File: config.mk
export PLATFORM = asap7
export DESIGN_NAME = traffic_phase_ctrl
export DESIGN_NICKNAME = d
export VERILOG_FILES = /design/src/rtl/traffic_pkg.sv /design/src/rtl/traffic_dir_select.sv /design/src/rtl/traffic_phase_ctrl.sv
export SDC_FILE = /design/constraint.sdc
export NUM_CORES = 1
export LEC_CHECK = 0
export ABC_AREA = 0
export ABC_CLOCK_PERIOD_IN_PS = 870
export BUFFER_PORTS_ARGS = -buffer_cell BUFx2_ASAP7_75t_R
export CAP_MARGIN = 20
export CELL_PAD_IN_SITES_DETAIL_PLACEMENT = 1
export CELL_PAD_IN_SITES_GLOBAL_PLACEMENT = 1
export CORE_ASPECT_RATIO = 1.4
export CORE_MARGIN = 1
export CORE_UTILIZATION = 51
export CORNER = WC
export DETAILED_ROUTE_END_ITERATION = 12
export GPL_TIMING_DRIVEN = 1
export PLACE_DENSITY = 0.94
export SLEW_MARGIN = 20
export SYNTH_ARGS = -nofsm -noshare
export SYNTH_HDL_FRONTEND = slang
export SYNTH_SLANG_ARGS = --single-unit
File: constraint.sdc
# times in ps, capacitances in fF
create_clock -name clk -period 870 [get_ports clk]
set_input_delay 174 -clock clk [delete_from_list [all_inputs] [get_ports clk]]
set_output_delay 174 -clock clk [all_outputs]
set_load 5 [all_outputs]
File: src/rtl/traffic_pkg.sv
// traffic_pkg: phase enum, lamp encodings and the saved preemption context
// shared by the intersection controller files.
package traffic_pkg;

    typedef enum logic [2:0] {PH_LEFT, PH_GREEN, PH_YELLOW, PH_ALLRED, PH_HOLD} phase_e;

    localparam logic [3:0] LAMP_LEFT   = 4'b1001;
    localparam logic [3:0] LAMP_GREEN  = 4'b0100;
    localparam logic [3:0] LAMP_YELLOW = 4'b0010;
    localparam logic [3:0] LAMP_RED    = 4'b0001;

    // Sized for the largest supported intersection (8 dirs) and counter (16 bits)
    typedef struct packed {
        logic [2:0]  dir;
        phase_e      phase;
        logic [15:0] count;
        logic        done;
    } ctx_t;

    function automatic ctx_t mk_ctx(logic [2:0] dir, phase_e phase, logic [15:0] count, logic done);
        ctx_t c;
        c.dir   = dir;
        c.phase = phase;
        c.count = count;
        c.done  = done;
        return c;
    endfunction

endpackage

File: src/rtl/traffic_dir_select.sv
// traffic_dir_select: picks the next direction to serve, either plain
// round-robin or the first demanding direction after cur_dir in wrap order.
module traffic_dir_select
    import traffic_pkg::*;
#(
    parameter int NUM_DIR = 2,
    parameter int SKIP_EN = 0
) (
    input  logic [$clog2(NUM_DIR)-1:0] cur_dir,
    input  logic [NUM_DIR-1:0]         req,
    output logic [$clog2(NUM_DIR)-1:0] next_dir
);
    localparam int DW = $clog2(NUM_DIR);

    logic [DW-1:0] rr, pick, idx;

    // Scan farthest-first so the nearest requesting direction wins; cur_dir is last
    always_comb begin
        rr   = DW'((int'(cur_dir) + 1) % NUM_DIR);
        pick = rr;
        idx  = '0;
        for (int k = NUM_DIR; k >= 1; k--) begin
            idx = DW'((int'(cur_dir) + k) % NUM_DIR);
            if (req[idx]) pick = idx;
        end
        next_dir = (SKIP_EN != 0 && |req) ? pick : rr;
    end

endmodule

File: src/rtl/traffic_phase_ctrl.sv
// traffic_phase_ctrl: round-robin intersection sequencer with optional demand
// skipping and emergency preemption that resumes the interrupted phase.
module traffic_phase_ctrl
    import traffic_pkg::*;
#(
    parameter int NUM_DIR    = 2,
    parameter int LEFT_CYC   = 5,
    parameter int GREEN_CYC  = 10,
    parameter int YELLOW_CYC = 3,
    parameter int ALLRED_CYC = 1,
    parameter int SKIP_EN    = 0,
    parameter int CNT_W      = 5
) (
    input  logic                       clk,
    input  logic                       rst_n,
    input  logic                       emergency,
    input  logic [NUM_DIR-1:0]         req,
    output logic [4*NUM_DIR-1:0]       lights,
    output logic [$clog2(NUM_DIR)-1:0] cur_dir,
    output logic                       preempt_active
);
    localparam int DW = $clog2(NUM_DIR);

    phase_e         phase_q, phase_d;
    logic [DW-1:0]  dir_q, dir_d, next_dir;
    logic [CNT_W-1:0] cnt_q, cnt_d;
    ctx_t           ctx_q, ctx_d;
    logic           saved_q, saved_d, forced_q, forced_d;
    logic           last, take, resume;

    function automatic logic [CNT_W-1:0] plen(phase_e p);
        return p == PH_LEFT   ? CNT_W'(LEFT_CYC)   :
               p == PH_GREEN  ? CNT_W'(GREEN_CYC)  :
               p == PH_YELLOW ? CNT_W'(YELLOW_CYC) : CNT_W'(ALLRED_CYC);
    endfunction

    traffic_dir_select #(.NUM_DIR(NUM_DIR), .SKIP_EN(SKIP_EN)) u_sel (
        .cur_dir  (dir_q),
        .req      (req),
        .next_dir (next_dir)
    );

    assign last   = cnt_q == plen(phase_q) - 1'b1;
    assign take   = emergency && !forced_q;
    assign resume = saved_q && !ctx_q.done && CNT_W'(ctx_q.count) != plen(ctx_q.phase);

    always_comb begin
        phase_d  = phase_q;
        dir_d    = dir_q;
        cnt_d    = cnt_q + 1'b1;
        ctx_d    = ctx_q;
        saved_d  = saved_q;
        forced_d = forced_q;
        if (phase_q == PH_HOLD) begin
            cnt_d   = '0;
            phase_d = emergency ? PH_HOLD : PH_ALLRED;
        end else if (take && (phase_q == PH_LEFT || phase_q == PH_GREEN)) begin
            ctx_d    = mk_ctx(3'(dir_q), phase_q, 16'(cnt_q + 1'b1), 1'b0);
            saved_d  = 1'b1;
            forced_d = 1'b1;
            phase_d  = PH_YELLOW;
            cnt_d    = '0;
        end else if (take && phase_q == PH_ALLRED) begin
            // A clearance that follows HOLD keeps the context it already holds
            if (!saved_q) ctx_d = mk_ctx(3'(dir_q), phase_q, '0, 1'b1);
            saved_d = 1'b1;
            phase_d = PH_HOLD;
            cnt_d   = '0;
        end else if (phase_q == PH_YELLOW && (take || forced_q)) begin
            if (take) ctx_d = mk_ctx(3'(dir_q), phase_q, '0, 1'b1);
            saved_d  = 1'b1;
            forced_d = !last;
            phase_d  = last ? PH_HOLD : PH_YELLOW;
            cnt_d    = last ? '0 : cnt_q + 1'b1;
        end else if (last) begin
            cnt_d = '0;
            case (phase_q)
                PH_LEFT:   phase_d = PH_GREEN;
                PH_GREEN:  phase_d = PH_YELLOW;
                PH_YELLOW: phase_d = PH_ALLRED;
                PH_ALLRED: begin
                    phase_d = resume ? ctx_q.phase : PH_LEFT;
                    dir_d   = resume ? DW'(ctx_q.dir) : next_dir;
                    cnt_d   = resume ? CNT_W'(ctx_q.count) : '0;
                    saved_d = 1'b0;
                end
                default: ;
            endcase
        end
    end

    always_ff @(posedge clk or negedge rst_n) begin
        if (!rst_n) begin
            phase_q  <= PH_LEFT;
            dir_q    <= '0;
            cnt_q    <= '0;
            ctx_q    <= '0;
            saved_q  <= 1'b0;
            forced_q <= 1'b0;
        end else begin
            phase_q  <= phase_d;
            dir_q    <= dir_d;
            cnt_q    <= cnt_d;
            ctx_q    <= ctx_d;
            saved_q  <= saved_d;
            forced_q <= forced_d;
        end
    end

    for (genvar d = 0; d < NUM_DIR; d++) begin : g_lamp
        assign lights[4*d +: 4] = (DW'(d) != dir_q)    ? LAMP_RED    :
                                  (phase_q == PH_LEFT)   ? LAMP_LEFT   :
                                  (phase_q == PH_GREEN)  ? LAMP_GREEN  :
                                  (phase_q == PH_YELLOW) ? LAMP_YELLOW : LAMP_RED;
    end

    assign cur_dir        = dir_q;
    assign preempt_active = phase_q == PH_HOLD || forced_q;

endmodule
Yosys cells after proc, flatten, opt, wreduce, memory -nomap -nowiden

Index checks and enable logic that the tools add are counted.
W data, S select, Z words.

Register bits after elaboration: 21
Input port bits: 5
Memories kept: 0
RAM bits: 0
Output and inout bits: 10
Logic and storage cells: 95
Bits in read-only memories: 0
Bits in latches: 0

Multiply operators: 0
Bitwise operators: 4
Div/mod/pow operators: 0
Reductions and logical operators: 26
Magnitude comparators: 0
Equality and inequality tests: 10
Mux-type cells: 42
Add/sub/neg operators: 4
Shift-type cells: 0

Operator list:

| kind                  | count |
|---|---|
| $mux W21              | 5 |
| $mux W5               | 8 |
| $mux W4               | 7 |
| $mux W3               | 9 |
| $pmux W3 S4           | 1 |
| $eq A3 B2 Y1 const B  | 3 |
| $mux W1               | 9 |
| $reduce_bool A4 Y1    | 2 |
| $reduce_bool A8 Y1    | 1 |
| $add A5 B1 Y6 const B | 1 |
| $eq A3 B1 Y1 const B  | 2 |
| $logic_and A1 B1 Y1   | 6 |
| $logic_not A3 Y1      | 2 |
| $mux W2               | 3 |
| $reduce_and A3 Y1     | 2 |
| $reduce_and A6 Y1     | 1 |
| $reduce_bool A3 Y1    | 2 |
| $add A5 B1 Y5 const B | 1 |
| $eq A5 B5 Y1          | 1 |
| $ne A5 B4 Y1          | 1 |
| $reduce_bool A5 Y1    | 1 |
| $sub A4 B1 Y5 const B | 1 |
| $not A1 Y1            | 4 |
| $reduce_and A4 Y1     | 1 |
| 8 further kinds       | 12 |

Longest topological paths before layout

Gate-level depths: netlist of run 1.

Depth in word-level cells: 13
Gate-level depth with buffers: 8
Depth with buffers taken out: 6

Modules after synthesis

Synthesis of run 1 repeated with hierarchy kept, for this count alone.

Cell total of the unflattened synthesis: 175
Area, all modules: 23.022 um^2

Modules (own cells, without submodules):

| module             | area an instance (um^2) | sequential area each (um^2) | cells each | instances |
|---|---|---|---|---|
| traffic_phase_ctrl | 22.949                  | 7.961                       | 174        | 1 |
| traffic_dir_select | 0.073                   | 0.000                       | 1          | 1 |

Worst setup path after synthesis of run 1

OpenSTA, ideal clock, no wires.

Path type: reg-to-output
Start point: register phase_q[1]
End point: output port lights[0]
Buffers on the path: 2
Slack: 419.6 ps
Stages on the path, launching flop included: 5
Arrival time: 276.4 ps
Required time: 696.0 ps
Cell sequence: DFFASRHQNx1 -> BUFx3 -> BUFx2 -> OR3x1 -> AO21x1

Word-level cells in the longest chain between the ends: 5
Elaborated cells between the ends (all ways): 7
Classes of those cells: 2 x eq/ne; 4 x mux; 1 x reduce/logical

Ends and longest elaborated chain:

| what                   | line                      | RTL |
|---|---|---|
| start, declared        | traffic_phase_ctrl.sv:24  | `phase_e phase_q, phase_d;` |
| start signal, assigned | traffic_phase_ctrl.sv:101 | `phase_q <= phase_d;` |
| $eq A3 B2 Y1           | traffic_phase_ctrl.sv:114 | `(phase_q == PH_YELLOW) ? LAMP_YELLOW : LAMP_RED;` |
| $mux W2                | traffic_phase_ctrl.sv:114 |  |
| $mux W3                | traffic_phase_ctrl.sv:113 | `(phase_q == PH_GREEN) ? LAMP_GREEN :` |
| $mux W4 (*)            | traffic_phase_ctrl.sv:112 | `(phase_q == PH_LEFT) ? LAMP_LEFT :` |
| $mux W4 (*)            | traffic_phase_ctrl.sv:111 | `assign lights[4*d +: 4] = (DW'(d) != dir_q) ? LAMP_RED :` |
| end, declared          | traffic_phase_ctrl.sv:18  | `output logic [4*NUM_DIR-1:0] lights,` |

Mark *: on every way between the ends. The rest lies on a longest branch, timed or not.

Worst setup path after layout of run 1

Start point: register phase_q[1]
End point: output port preempt_active

Word-level cells in the longest chain between the ends: 2

Ends and longest elaborated chain:

| what               | line                      | RTL |
|---|---|---|
| $eq A3 B3 Y1       | traffic_phase_ctrl.sv:118 | `assign preempt_active = phase_q == PH_HOLD \|\| forced_q;` |
| $logic_or A1 B1 Y1 | traffic_phase_ctrl.sv:118 |  |
| end, declared      | traffic_phase_ctrl.sv:20  | `output logic preempt_active` |

Every way passes these cells.

==> metrics.md, run 1 <==
| Metric | Value |
|---|---|
| Post-synth ARST share | `1.00` |
| Largest net degree at the start of global routing | `22` |
| CTS tree | `built` |
| Port Buffer Count | `12` |
| Pre-Repair DR Iteration Count | `3` |
| Syn Inst Count | `163` |
| Setup WS pre-CTS | `321 ps` |
| Final worst setup slack | `229 ps` |
| P per Cell Area | `6390 mW/mm^2` |
| Leading area contributor after synthesis | `DFFASRHQNx1` |
| Via count | `1565` |
| Initial core utilization | `0.528` |
| Antenna diode count | `0` |
| Clk slew on worst S/H paths | `56 ps` |
| Syn-to-layout area delta | `13.5%` |
| Setup CP Type | `flop to output pin` |
| Layout cell share with drive strength beyond 1 | `0.274` |
| Overall Global Routing Usage | `0.0789` |
| Synth warn | `1` |
| DP Wirelength | `375 um` |
| Slew @ Worst Pin | `221 ps` |
| CTS Buf Count | `3` |
| Rows | `28` |
| Clk sink count | `21` |
| First-pass GRT wire length | `767 um` |
| Crit-path max FO | `16` |
| Worst Hold Class | `flop to flop` |
| Net Sw Frac | `0.464` |
| Longest Clk Path Bufs | `2` |
| Status | `finished clean` |
| CP endpoint kind | `output pin` |
| Max-slew violations | `0` |
| Final Hold Viols | `0` |
| Total Nets Final | `196` |
| Mapped Area | `22.0 sq um` |
| Synth top area share | `0.362` |
| Crit-path slowest cell | `DFFASRHQNx1` |
| LEAKAGE | `0.227 uW` |
| Dominant synthesized flop cell | `DFFASRHQNx1` |
| H-tree Lvls | `1` |
| Final period utilization | `0.737` |
| Total grt overflow | `0` |
| Clock Skew | `6.53 ps` |
| Post-synthesis register bit count | `21` |
| Wire per inst | `1.89 um` |
| Drt drc | `0` |
| CP peak stage delay | `184 ps` |
| Achievable frequency | `1560 MHz` |
| Worst EP required | `696 ps` |
| Critical Path Start Type | `flop` |
| Routed wl M4 | `24 um` |
| CTS Root Cell | `BUFx2` |
| Clk network pwr share | `0.085` |
| Die area | `73.7 sq um` |
| CP arrival | `467 ps` |
| Core Area | `41.6 sq um` |
| Top post-synthesis cells by count | `21 x DFFASRHQNx1, 16 x INVx1, 13 x NAND2x1` |
| Wire length on M3 | `281 um` |
| Endpoints failing setup | `0` |
| Peak supply drop | `0.00287 V` |
| Internal power | `85.2 uW` |
| RSZ-0062 raised after global routing | `false` |
| Worst-skew pair later-pin latency | `70 ps` |
| Number of global-route vias before repair | `1575` |
| Synth area leaders | `DFFASRHQNx1 36%, NAND2x1 5.2%, OA21x2 4.6%` |
| Hold buffers post-CTS | `0` |
| Combinational share of power | `0.586` |
| Seq/Total Area, Yosys | `0.362` |
| Die W | `7.55 um` |
| Post-cts repair resize count | `0` |
| Syn avg cell area | `0.135 sq um` |
| Max_cap viols | `0` |
| M2 Wirelength | `151 um` |
| Sequential fraction of design power | `0.330` |
| Slew headroom | `0.310` |
| Final TNS setup | `0 ps` |
| Via density | `6.36` |
| CP cell instances | `NAND2x1 > NOR2x1 > OR2x2 > BUFx2` |
| GPL Wtd Cong | `0.508` |
| DRT iter0 DRCs | `35` |
| # IOs | `15` |
| Chip height | `9.77 um` |
| Count leader, synth | `DFFASRHQNx1` |
| DRT antenna net count | `0` |
| Post-CTS Setup Inserts | `0` |
| Routed WL | `465 um` |
| Net Switching | `74.0 uW` |
| Post-synth cell types | `35` |
| Tmin final | `641 ps` |
[worst max-delay path, delay by kind of cell, from the launching register on]
kind	cells	cell delay (ps)
and+or+nand+nor	3	168
buffers and inverters	1	42
DFF	1	184
[per-layer routing]
| layer | vias to the layer above | global-route usage | part of all wire |
|---|---|---|---|
| M7 | - | 0 | 0 |
| M3 | 66 | 0.192 | 0.60 |
| M2 | 887 | 0.157 | 0.32 |
| M1 | 600 | - | - |
| M4 | 12 | 0.00830 | 0.052 |
| M6 | 0 | 0 | 0 |
| M5 | 0 | 0.0165 | 0.017 |
[registers in the layout (all words and copies together) (netlist names)]
| name | cells |
|---|---|
| forced_q | 1 |
| cnt_q | 5 |
| ctx_q | 10 |
| cur_dir | 1 |
| phase_q | 3 |
| saved_q | 1 |
[layout make-up]
cell class / instances / area, sq um
timing repair buffer: 12 / 0.875
tie: 21 / 0.919
sequential: 21 / 7.96
fill: 315 / 16.7
inverter: 18 / 0.816
multi-input combinational: 114 / 12.3
clock buffer: 4 / 0.423
tap: 56 / 1.63
[kinds of logic (layout without fill, tap and decap cells)]
family / after synthesis / count (layout) / share of synthesized area
XOR/XNOR: 4 / 4 / 0.0298
other: 1 / 21 / 0.00199
AND/OR/NAND/NOR: 62 / 62 / 0.262
flip-flops: 21 / 21 / 0.362
AO/OA/AOI/OAI: 48 / 48 / 0.269
buffers and inverters: 27 / 34 / 0.0756
[per-stage QoR]
| stage | std cells | util | instance area (sq um) | hold WS (ps) | total power [uW] |
|---|---|---|---|---|---|
| final | 246 | 0.599 | 24.9 | 83.7 | 160 |
| after global routing | 246 | 0.599 | 24.9 | 87.1 | 165 |
| after CTS | 246 | 0.599 | 24.9 | 84.9 | 160 |
| after detailed placement | 242 | 0.589 | 24.5 | 86.4 | 146 |
| after global placement | 242 | 0.589 | 24.5 | 81.8 | 143 |
| after floorplan | 183 | - | 22.9 | 79.0 | 134 |
[worst paths after layout]
| check | depth (start not counted) | from | slack, ps | to |
|---|---|---|---|---|
| setup / recovery | 4 | phase_q[1] | 229 | preempt_active |
| hold / removal | 1 | ctx_q[0] | 84 | ctx_q[0] |
| setup reg to reg | 6 | phase_q[2] | 355 | cnt_q[3] |
| hold reg to reg | 1 | ctx_q[0] | 84 | ctx_q[0] |
| max in group asynchronous | 1 | rst_n | 717 | phase_q[0] |
| min in group asynchronous | 1 | rst_n | 112 | ctx_q[19] |
[power by group through the flow]
stage	clock network (uW)	logic [uW]	registers (uW)
2_1_floorplan	0	89.5	44.9
3_3_place_gp	0	90.1	52.4
3_5_place_dp	0	93.0	53.3
4_1_cts	13.6	93.4	52.6
5_1_grt	14.1	97.5	53.6
6_report	13.5	93.5	52.6
[layout by cell type, fill, tap and decap left out, drive strengths merged]
master,netlist,routed
TIEHI,1,21
AO21,9,9
AO32,2,2
AND3,5,5
INV,18,18
AOI211,1,1
OA31,2,2
OR2,4,4
BUF,9,16
DFFASRHQN,21,21
OR4,4,4
AO22,2,2
AOI21,7,7
OA21,10,10
OAI21,5,5
NAND3,2,2
XOR2,2,2
OR3,10,10
AND2,10,10
OR5,1,1
NOR2,7,7
AO211,2,2
NAND2,13,13
AND5,1,1
AOI22,3,3
AND4,5,5
XNOR2,2,2
AO221,1,1
OA211,2,2
OAI22,2,2
(Power assumes the default switching activity.)
==> run 2: changes to the inputs <==
ABC_CLOCK_PERIOD_IN_PS = 600   (was 870)
CORE_UTILIZATION = 48   (was 51)
PLACE_DENSITY = 0.9   (was 0.94)
clock period = 600 ps   (was 870 ps; I/O delays follow)
==> run 2 against run 1 <==
First-iteration DRC count is 14% lower. Clock skew rose by 2.4 ps. Non-clock buffer count rose by 3. Hold slack got worse by 24 ps. Critical path depth rose by 1. Worst setup slack worse by 180 ps. Clock power increased by 44%. Critical endpoint unchanged. Via count grew 1.9%. Clock-buffer cell count unchanged. Largest power group unchanged. Total power increased by 46%. Largest cell class unchanged. Routed wire length up 3.7%. Combinational power rose by 52%.
==> metrics.md, run 2 (same netlist as run 1, synthesis figures left out) <==
| Metric | Value |
|---|---|
| RSZ-0062 raised after global routing | `false` |
| Hold slack | `59.4 ps (-24.3 ps)` |
| Setup CP Type | `flop to output pin` |
| Tmin final | `551 ps` |
| Die area | `77.2 sq um (+4.7%)` |
| Placement-stage cell area | `24.8 sq um (+1.1%)` |
| Status | `finished clean` |
| Post-CTS Setup Inserts | `0 (unchanged)` |
| Worst R2R End | `cur_dir` |
| Die W | `7.72 um (+2.3%)` |
| Max reg flops | `10 (unchanged)` |
| Final period utilization | `0.919` |
| Clock Skew | `8.91 ps (+2.38 ps)` |
| Critical Path Start Type | `flop` |
| DRT antenna net count | `0 (unchanged)` |
| WP depth | `5 (+1)` |
| CP peak stage delay | `131 ps (-53 ps)` |
| Via count | `1595 (+1.9%)` |
| Core Area | `44.4 sq um (+6.6%)` |
| Final TNS setup | `0 ps (unchanged)` |
| P per Cell Area | `9240 mW/mm^2 (+45%)` |
| R2R Setup Slk | `130 ps (-225 ps)` |
| Fill cells | `337 (+7.0%)` |
| CP startpoint | `phase_q[0]` |
| Overall Global Routing Usage | `0.0789 (about the same)` |
| Chip height | `10.0 um (+2.4%)` |
| Peak supply drop | `0.00406 V (+41%)` |
| Syn-to-layout area delta | `14.7%` |
| Routed WL | `482 um (+3.7%)` |
| Crit-path slowest cell | `DFFASRHQNx1` |
| Worst Reg2Reg Path Length in Cells | `6 (unchanged)` |
| Antenna diode count | `0 (unchanged)` |
| Total Nets Final | `199 (+1.5%)` |
| # IOs | `15 (unchanged)` |
| Most frequent cells in the layout | `21 x DFFASRHQNx1, 21 x TIEHIx1, 18 x BUFx2` |
| LEAKAGE | `0.230 uW (+1.5%)` |
| CP Buf/Inv Count | `2 (+1)` |
| Clk slew on worst S/H paths | `60 ps (+4 ps)` |
| Worst-skew pair later-pin latency | `72 ps (about the same)` |
| CTS tree | `built` |
| CTS Buf Count | `3 (unchanged)` |
| Final Cell Area | `25.2 sq um (+1.1%)` |
| Wire length on M3 | `289 um (+2.8%)` |
| Port Buffer Count | `12 (unchanged)` |
| CP endpoint kind | `output pin` |
| Longest Clk Path Bufs | `2 (unchanged)` |
| CP cell instances | `BUFx2 > NAND2x1 > NOR2x1 > OR2x2 > BUFx2` |
| Worst Hold Class | `input port to async pin` |
| FF-to-FF Start | `phase_q[2]` |
| Setup WS pre-CTS | `139 ps (-183 ps)` |
| CP Capture Point | `preempt_active` |
| Post-cts repair resize count | `0 (unchanged)` |
| Top reg by flops | `ctx_q` |
| Drt drc | `0 (unchanged)` |
| DRT iter0 DRCs | `30 (-14%)` |
| Achievable frequency | `1810 MHz` |
| Number of global-route vias before repair | `1562 (-0.83%)` |
| Worst EP required | `480 ps (-216 ps)` |
| Total grt overflow | `0 (unchanged)` |
| CP most frequent cell | `BUFx2` |
| CP arrival | `431 ps (-36 ps)` |
| Crit-path max FO | `7 (-9)` |
| H-tree Lvls | `1 (unchanged)` |
| Slew @ Worst Pin | `145 ps (-75.7 ps)` |
| First-pass GRT wire length | `772 um (+0.65%)` |
| GPL Wtd Cong | `0.511 (+0.55%)` |
| Largest regs | `ctx_q: 10 flops, cnt_q: 5 flops, phase_q: 3 flops` |
| Via density | `6.35 (-0.11%)` |
| Wire per inst | `1.92 um (+1.6%)` |
| Initial core utilization | `0.495 (-0.0328)` |
| Clk sink count | `21 (unchanged)` |
| Max_cap viols | `0 (unchanged)` |
| Largest net degree at the start of global routing | `22 (unchanged)` |
| Endpoints failing setup | `0 (unchanged)` |
| Max-slew violations | `0 (unchanged)` |
| Tot Pwr | `233 uW (+46%)` |
| Pre-Repair DR Iteration Count | `3 (unchanged)` |
| Final worst setup slack | `48.8 ps (-180 ps)` |
| Routed wl M4 | `32 um (+33%)` |
| Rows | `29 (+3.6%)` |
| Hold buffers post-CTS | `0 (unchanged)` |
| DP Wirelength | `395 um (+5.4%)` |
| Final Hold Viols | `0 (unchanged)` |
| M2 Wirelength | `152 um (+0.66%)` |
| Slew headroom | `0.546 (+0.236)` |
| Layout cell share with drive strength beyond 1 | `0.285 (+0.0113)` |
| CTS Root Cell | `BUFx2` |
| Largest delay share family, worst path | `flip-flops` |
[run 2: cell count changes in the layout (fill, tap and decap cells not counted), sizes merged]
cell	before	now
BUF	16	19
[run 2: worst min-delay path by stage]
| stage | startpoint | to | slack (ps) |
|---|---|---|---|
| after floorplan | ctx_q[0] | ctx_q[0] | 79 |
| after global placement | ctx_q[0] | ctx_q[0] | 83 |
| after detailed placement | ctx_q[0] | ctx_q[0] | 85 |
| after CTS | rst_n | ctx_q[5] | 61 |
| after global routing | rst_n | ctx_q[2] | 57 |
| final | rst_n | ctx_q[2] | 59 |
[run 2: stage by stage]
| stage | instances | utilization |
|---|---|---|
| 6_report | 251 | 0.568 |
| 5_1_grt | 251 | 0.568 |
| 4_1_cts | 251 | 0.568 |
| 3_5_place_dp | 247 | 0.559 |
| 3_3_place_gp | 247 | 0.559 |
| 2_1_floorplan | 183 | - |
[run 2: power by group]
| part | switching, uW | internal (uW) |
|---|---|---|
| combinational | 77.7 | 64.0 |
| sequential | 20.6 | 51.0 |
| clock | 10.0 | 9.50 |
| total | 108 | 124 |
[run 2: routing by layer]
metal	GRT usage	part of all wire	up-vias
M1	-	-	606
M2	0.155	0.32	901
M3	0.192	0.60	76
M4	0.0130	0.066	12
M5	0.0140	0.015	0
M6	0	0	0
M7	0	0	-
[run 2: cell type report]
type                    instances  area, sq um  share of cell area
flip-flops and latches         21         7.96               0.316
repair buffers                 15         1.09              0.0434
well taps                      58         1.69              0.0671
clock buffers                   4        0.423              0.0168
tie cells                      21        0.919              0.0364
multi-input cells             114         12.3               0.488
inverters                      18        0.816              0.0324
[run 2: worst reg2reg max path: cells and delay by family, from the launching register on]
kind | cells | stage delay [ps]
compound gates | 3 | 114
buf+inv | 1 | 71
flops | 1 | 120
simple gates | 2 | 131
==> run 3: changes to the inputs <==
ABC_AREA = 1   (was 0)
ABC_CLOCK_PERIOD_IN_PS = 451   (was 600)
CORE_UTILIZATION = 43   (was 48)
PLACE_DENSITY = 0.85   (was 0.9)
clock period = 451 ps   (was 600 ps; I/O delays follow)
==> run 3 against run 2 <==
The flow now finishes with violations (negative setup slack). Clock skew fell by 0.19 ps. Clock-buffer cell count unchanged. Cell area grew 21%. Worst setup slack worse by 55 ps. Sequential cell count stayed put. Register-to-register slack lost 140 ps. Sequential share of layout area shrank 5.4 points. Final cell count up 22%. First-iteration DRC count shrank 10%. Critical path type is now flop to flop.
==> metrics.md, run 3 <==
| Metric | Value |
|---|---|
| Clk slew on worst S/H paths | `61 ps (about the same)` |
| Max reg flops | `10 (unchanged)` |
| Final Hold Viols | `0 (unchanged)` |
| Slew @ Worst Pin | `150 ps (+4.68 ps)` |
| GPL Wtd Cong | `0.534 (+4.5%)` |
| Post-synth cell types | `29 (-17%)` |
| CP endpoint kind | `flop` |
| Critical Path Start Type | `flop` |
| Most common cell after layout, fill and taps aside | `BUFx2` |
| Crit-path slowest cell | `DFFASRHQNx1` |
| P per Cell Area | `1920 mW/mm^2 (-79%)` |
| CTS Buf Count | `3 (unchanged)` |
| M2 Wirelength | `180 um (+18%)` |
| Longest Clk Path Bufs | `2 (unchanged)` |
| Largest net degree at the start of global routing | `22 (unchanged)` |
| Routed wl M4 | `38 um (+19%)` |
| Hold slack | `26.3 ps (-33.1 ps)` |
| CP arrival | `503 ps (+72 ps)` |
| Crit-path max FO | `4 (-3)` |
| Slew headroom | `0.531 (-0.0146)` |
| Endpoints failing setup | `11 (+11)` |
| Count leader, synth | `NOR2x1` |
| FF-to-FF Start | `phase_q[2]` |
| Placed insts | `291 (+18%)` |
| Leading area contributor after synthesis | `DFFASRHQNx1` |
| CTS tree | `built` |
| Dominant synthesized flop cell | `DFFASRHQNx1` |
| Mapped Area | `24.1 sq um (+9.7%)` |
| Total grt overflow | `0 (unchanged)` |
| Status | `finished, violations left` |
| CP cell instances | `BUFx3 > BUFx2 > NAND2x1 > NOR2x1 > AO21x1 > NOR3x2 > INVx2 > OAI21x1 > NOR2x1 > AOI21x1` |
| Rows | `32 (+10%)` |
| Syn avg cell area | `0.130 sq um (-3.3%)` |
| Max-slew violations | `0 (unchanged)` |
| Most frequent cells in the layout | `31 x BUFx2, 28 x NOR2x1, 21 x DFFASRHQNx1, 21 x TIEHIx1, 19 x INVx1` |
| Pre-Repair DR Iteration Count | `3 (unchanged)` |
| CP Buf/Inv Count | `3 (+1)` |
| LEAKAGE | `0.429 uW (+87%)` |
| Clock Skew | `8.72 ps (-0.191 ps)` |
| CP peak stage delay | `107 ps (-25 ps)` |
| CP most frequent cell | `NOR2x1` |
| Chip height | `10.9 um (+8.6%)` |
| Overall Global Routing Usage | `0.0729 (-0.00599)` |
| Clk sink count | `21 (unchanged)` |
| Wire length on M3 | `356 um (+23%)` |
| Die W | `8.33 um (+7.9%)` |
| Post-Layout Cell Count | `307 (+22%)` |
| Worst-skew pair later-pin latency | `73 ps (+2 ps)` |
| Wire per inst | `1.95 um (+1.8%)` |
| CTS Root Cell | `BUFx2` |
| Die area | `90.5 sq um (+17%)` |
| Routed WL | `600 um (+24%)` |
| Top sig layer | `M5` |
| Peak supply drop | `0.000675 V (-83%)` |
| Syn Inst Count | `185 (+13%)` |
| Post-synth ARST share | `1.00 (unchanged)` |
| Final period utilization | `1.01` |
| DP Wirelength | `399 um (+0.99%)` |
| Top post-synthesis cells by count | `28 x NOR2x1, 21 x DFFASRHQNx1, 21 x INVx1` |
| Worst EP required | `497 ps (+17 ps)` |
| Layout cell share with drive strength beyond 1 | `0.362 (+0.0772)` |
| Largest regs | `ctx_q: 10 flops, cnt_q: 5 flops, phase_q: 3 flops` |
| Synth warn | `1 (unchanged)` |
| Initial core utilization | `0.446 (-0.0494)` |
| Via density | `5.87 (-7.6%)` |
| Fill cells | `397 (+18%)` |
| Port Buffer Count | `12 (unchanged)` |
| Number of global-route vias before repair | `1734 (+11%)` |
| Achievable frequency | `2190 MHz` |
| RSZ-0062 raised after global routing | `true` |
| Via count | `1802 (+13%)` |
| Drt drc | `0 (unchanged)` |
| DRT antenna net count | `0 (unchanged)` |
| Largest delay share family, worst path | `simple AND/OR/NAND/NOR gates` |
| Max_cap viols | `0 (unchanged)` |
| Setup CP Type | `flop to flop` |
| Syn-to-layout area delta | `26.2%` |
| Violated checks | `negative setup slack` |
| Top reg by flops | `ctx_q` |
| Worst R2R End | `phase_q[0]` |
| Hold buffers post-CTS | `0 (unchanged)` |
| Worst Reg2Reg Path Length in Cells | `10 (+4)` |
| R2R Setup Slk | `-6 ps (-136 ps)` |
| # IOs | `15 (unchanged)` |
| Post-synthesis register bit count | `21 (unchanged)` |
| Core Area | `54.1 sq um (+22%)` |
| DRT iter0 DRCs | `27 (-10%)` |
| Synth area leaders | `DFFASRHQNx1 33%, NOR2x1 10%, AOI21x1 6.8%` |
| H-tree Lvls | `1 (unchanged)` |
| Worst Hold Class | `input port to async pin` |
| Tmin final | `457 ps` |
| First-pass GRT wire length | `827 um (+7.1%)` |
| Synth top area share | `0.330 (-0.0322)` |
| Total Nets Final | `249 (+25%)` |
| Seq/Total Area, Yosys | `0.330 (-0.0322)` |
| Final worst setup slack | `-6.25 ps (-55.0 ps)` |
| Antenna diode count | `0 (unchanged)` |
==> run 3: cell types whose count changed after synthesis, moves of 5 or more <==
cell / before / now
NOR2x1: 7 / 28
XOR2x2: 2 / 7
AOI21x1: 7 / 14
INVx1: 16 / 21
NAND2x2: 0 / 5
OA21x2: 10 / 3
AND4x1: 5 / 0
OR3x1: 10 / 3
==> run 3: cell families (layout without fill, tap and decap cells) <==
kind of cell,after synthesis,count (layout),share of synthesized area
AND/OR/NAND/NOR,79,79,0.338
AO/OA/AOI/OAI,40,40,0.188
buffers and inverters,37,75,0.0955
flip-flops,21,21,0.330
XOR/XNOR,7,7,0.0465
other,1,21,0.00181
==> run 3: timing repair <==
item / in CTS / in global routing
gates resized for setup: 17 / 8
setup buffers: 9 / 6
setup endpoints to repair: 17 / 16
pin swaps: 3 / 8
==> run 3: how the worst max path moves through the flow <==
| stage | startpoint | endpoint | cells past startpoint | slack (ps) |
|---|---|---|---|---|
| final | phase_q[2] | phase_q[0] | 10 | -6 |
| after global routing | phase_q[2] | phase_q[0] | 10 | -21 |
| after CTS | phase_q[2] | lights[3] | 6 | -2 |
| after detailed placement | phase_q[2] | phase_q[0] | 9 | -6 |
| after global placement | phase_q[2] | phase_q[0] | 9 | -5 |
| after floorplan | ctx_q[18] | phase_q[2] | 8 | 3 |
==> run 3: through the flow <==
| stage | TNS, ps | util | setup WS, ps | instance area (sq um) | power, uW |
|---|---|---|---|---|---|
| floorplan | 0 | - | 3.42 | 25.0 | 31.5 |
| global placement | -7.68 | 0.523 | -4.53 | 28.3 | 32.7 |
| detailed placement | -26.9 | 0.523 | -5.54 | 28.3 | 32.7 |
| CTS | -3.44 | 0.550 | -1.98 | 29.8 | 58.6 |
| global route | -269 | 0.563 | -20.8 | 30.5 | 60.3 |
| finish | -43.5 | 0.563 | -6.25 | 30.5 | 58.6 |
==> run 3: cell type report <==
class	instances	area, sq um	area share
tie cells	21	0.919	0.0302
clock buffers	4	0.423	0.0139
inverters	25	1.24	0.0407
repair buffers	46	3.91	0.128
flip-flops and latches	21	7.96	0.261
well taps	64	1.87	0.0613
multi-input cells	126	14.1	0.464
==> run 3: layer usage <==
layer,up-vias,GRT usage
M1,677,-
M2,994,0.139
M3,110,0.178
M4,21,0.00839
M5,0,0.0220
M6,0,0
M7,-,0
==> run 3: power by group <==
part	switching (uW)	leakage (uW)	internal [uW]
Combinational	2.39	0.373	0.295
Clock	14.0	0.00707	12.7
Sequential	0	0.0493	28.9
Total	16.4	0.429	41.8
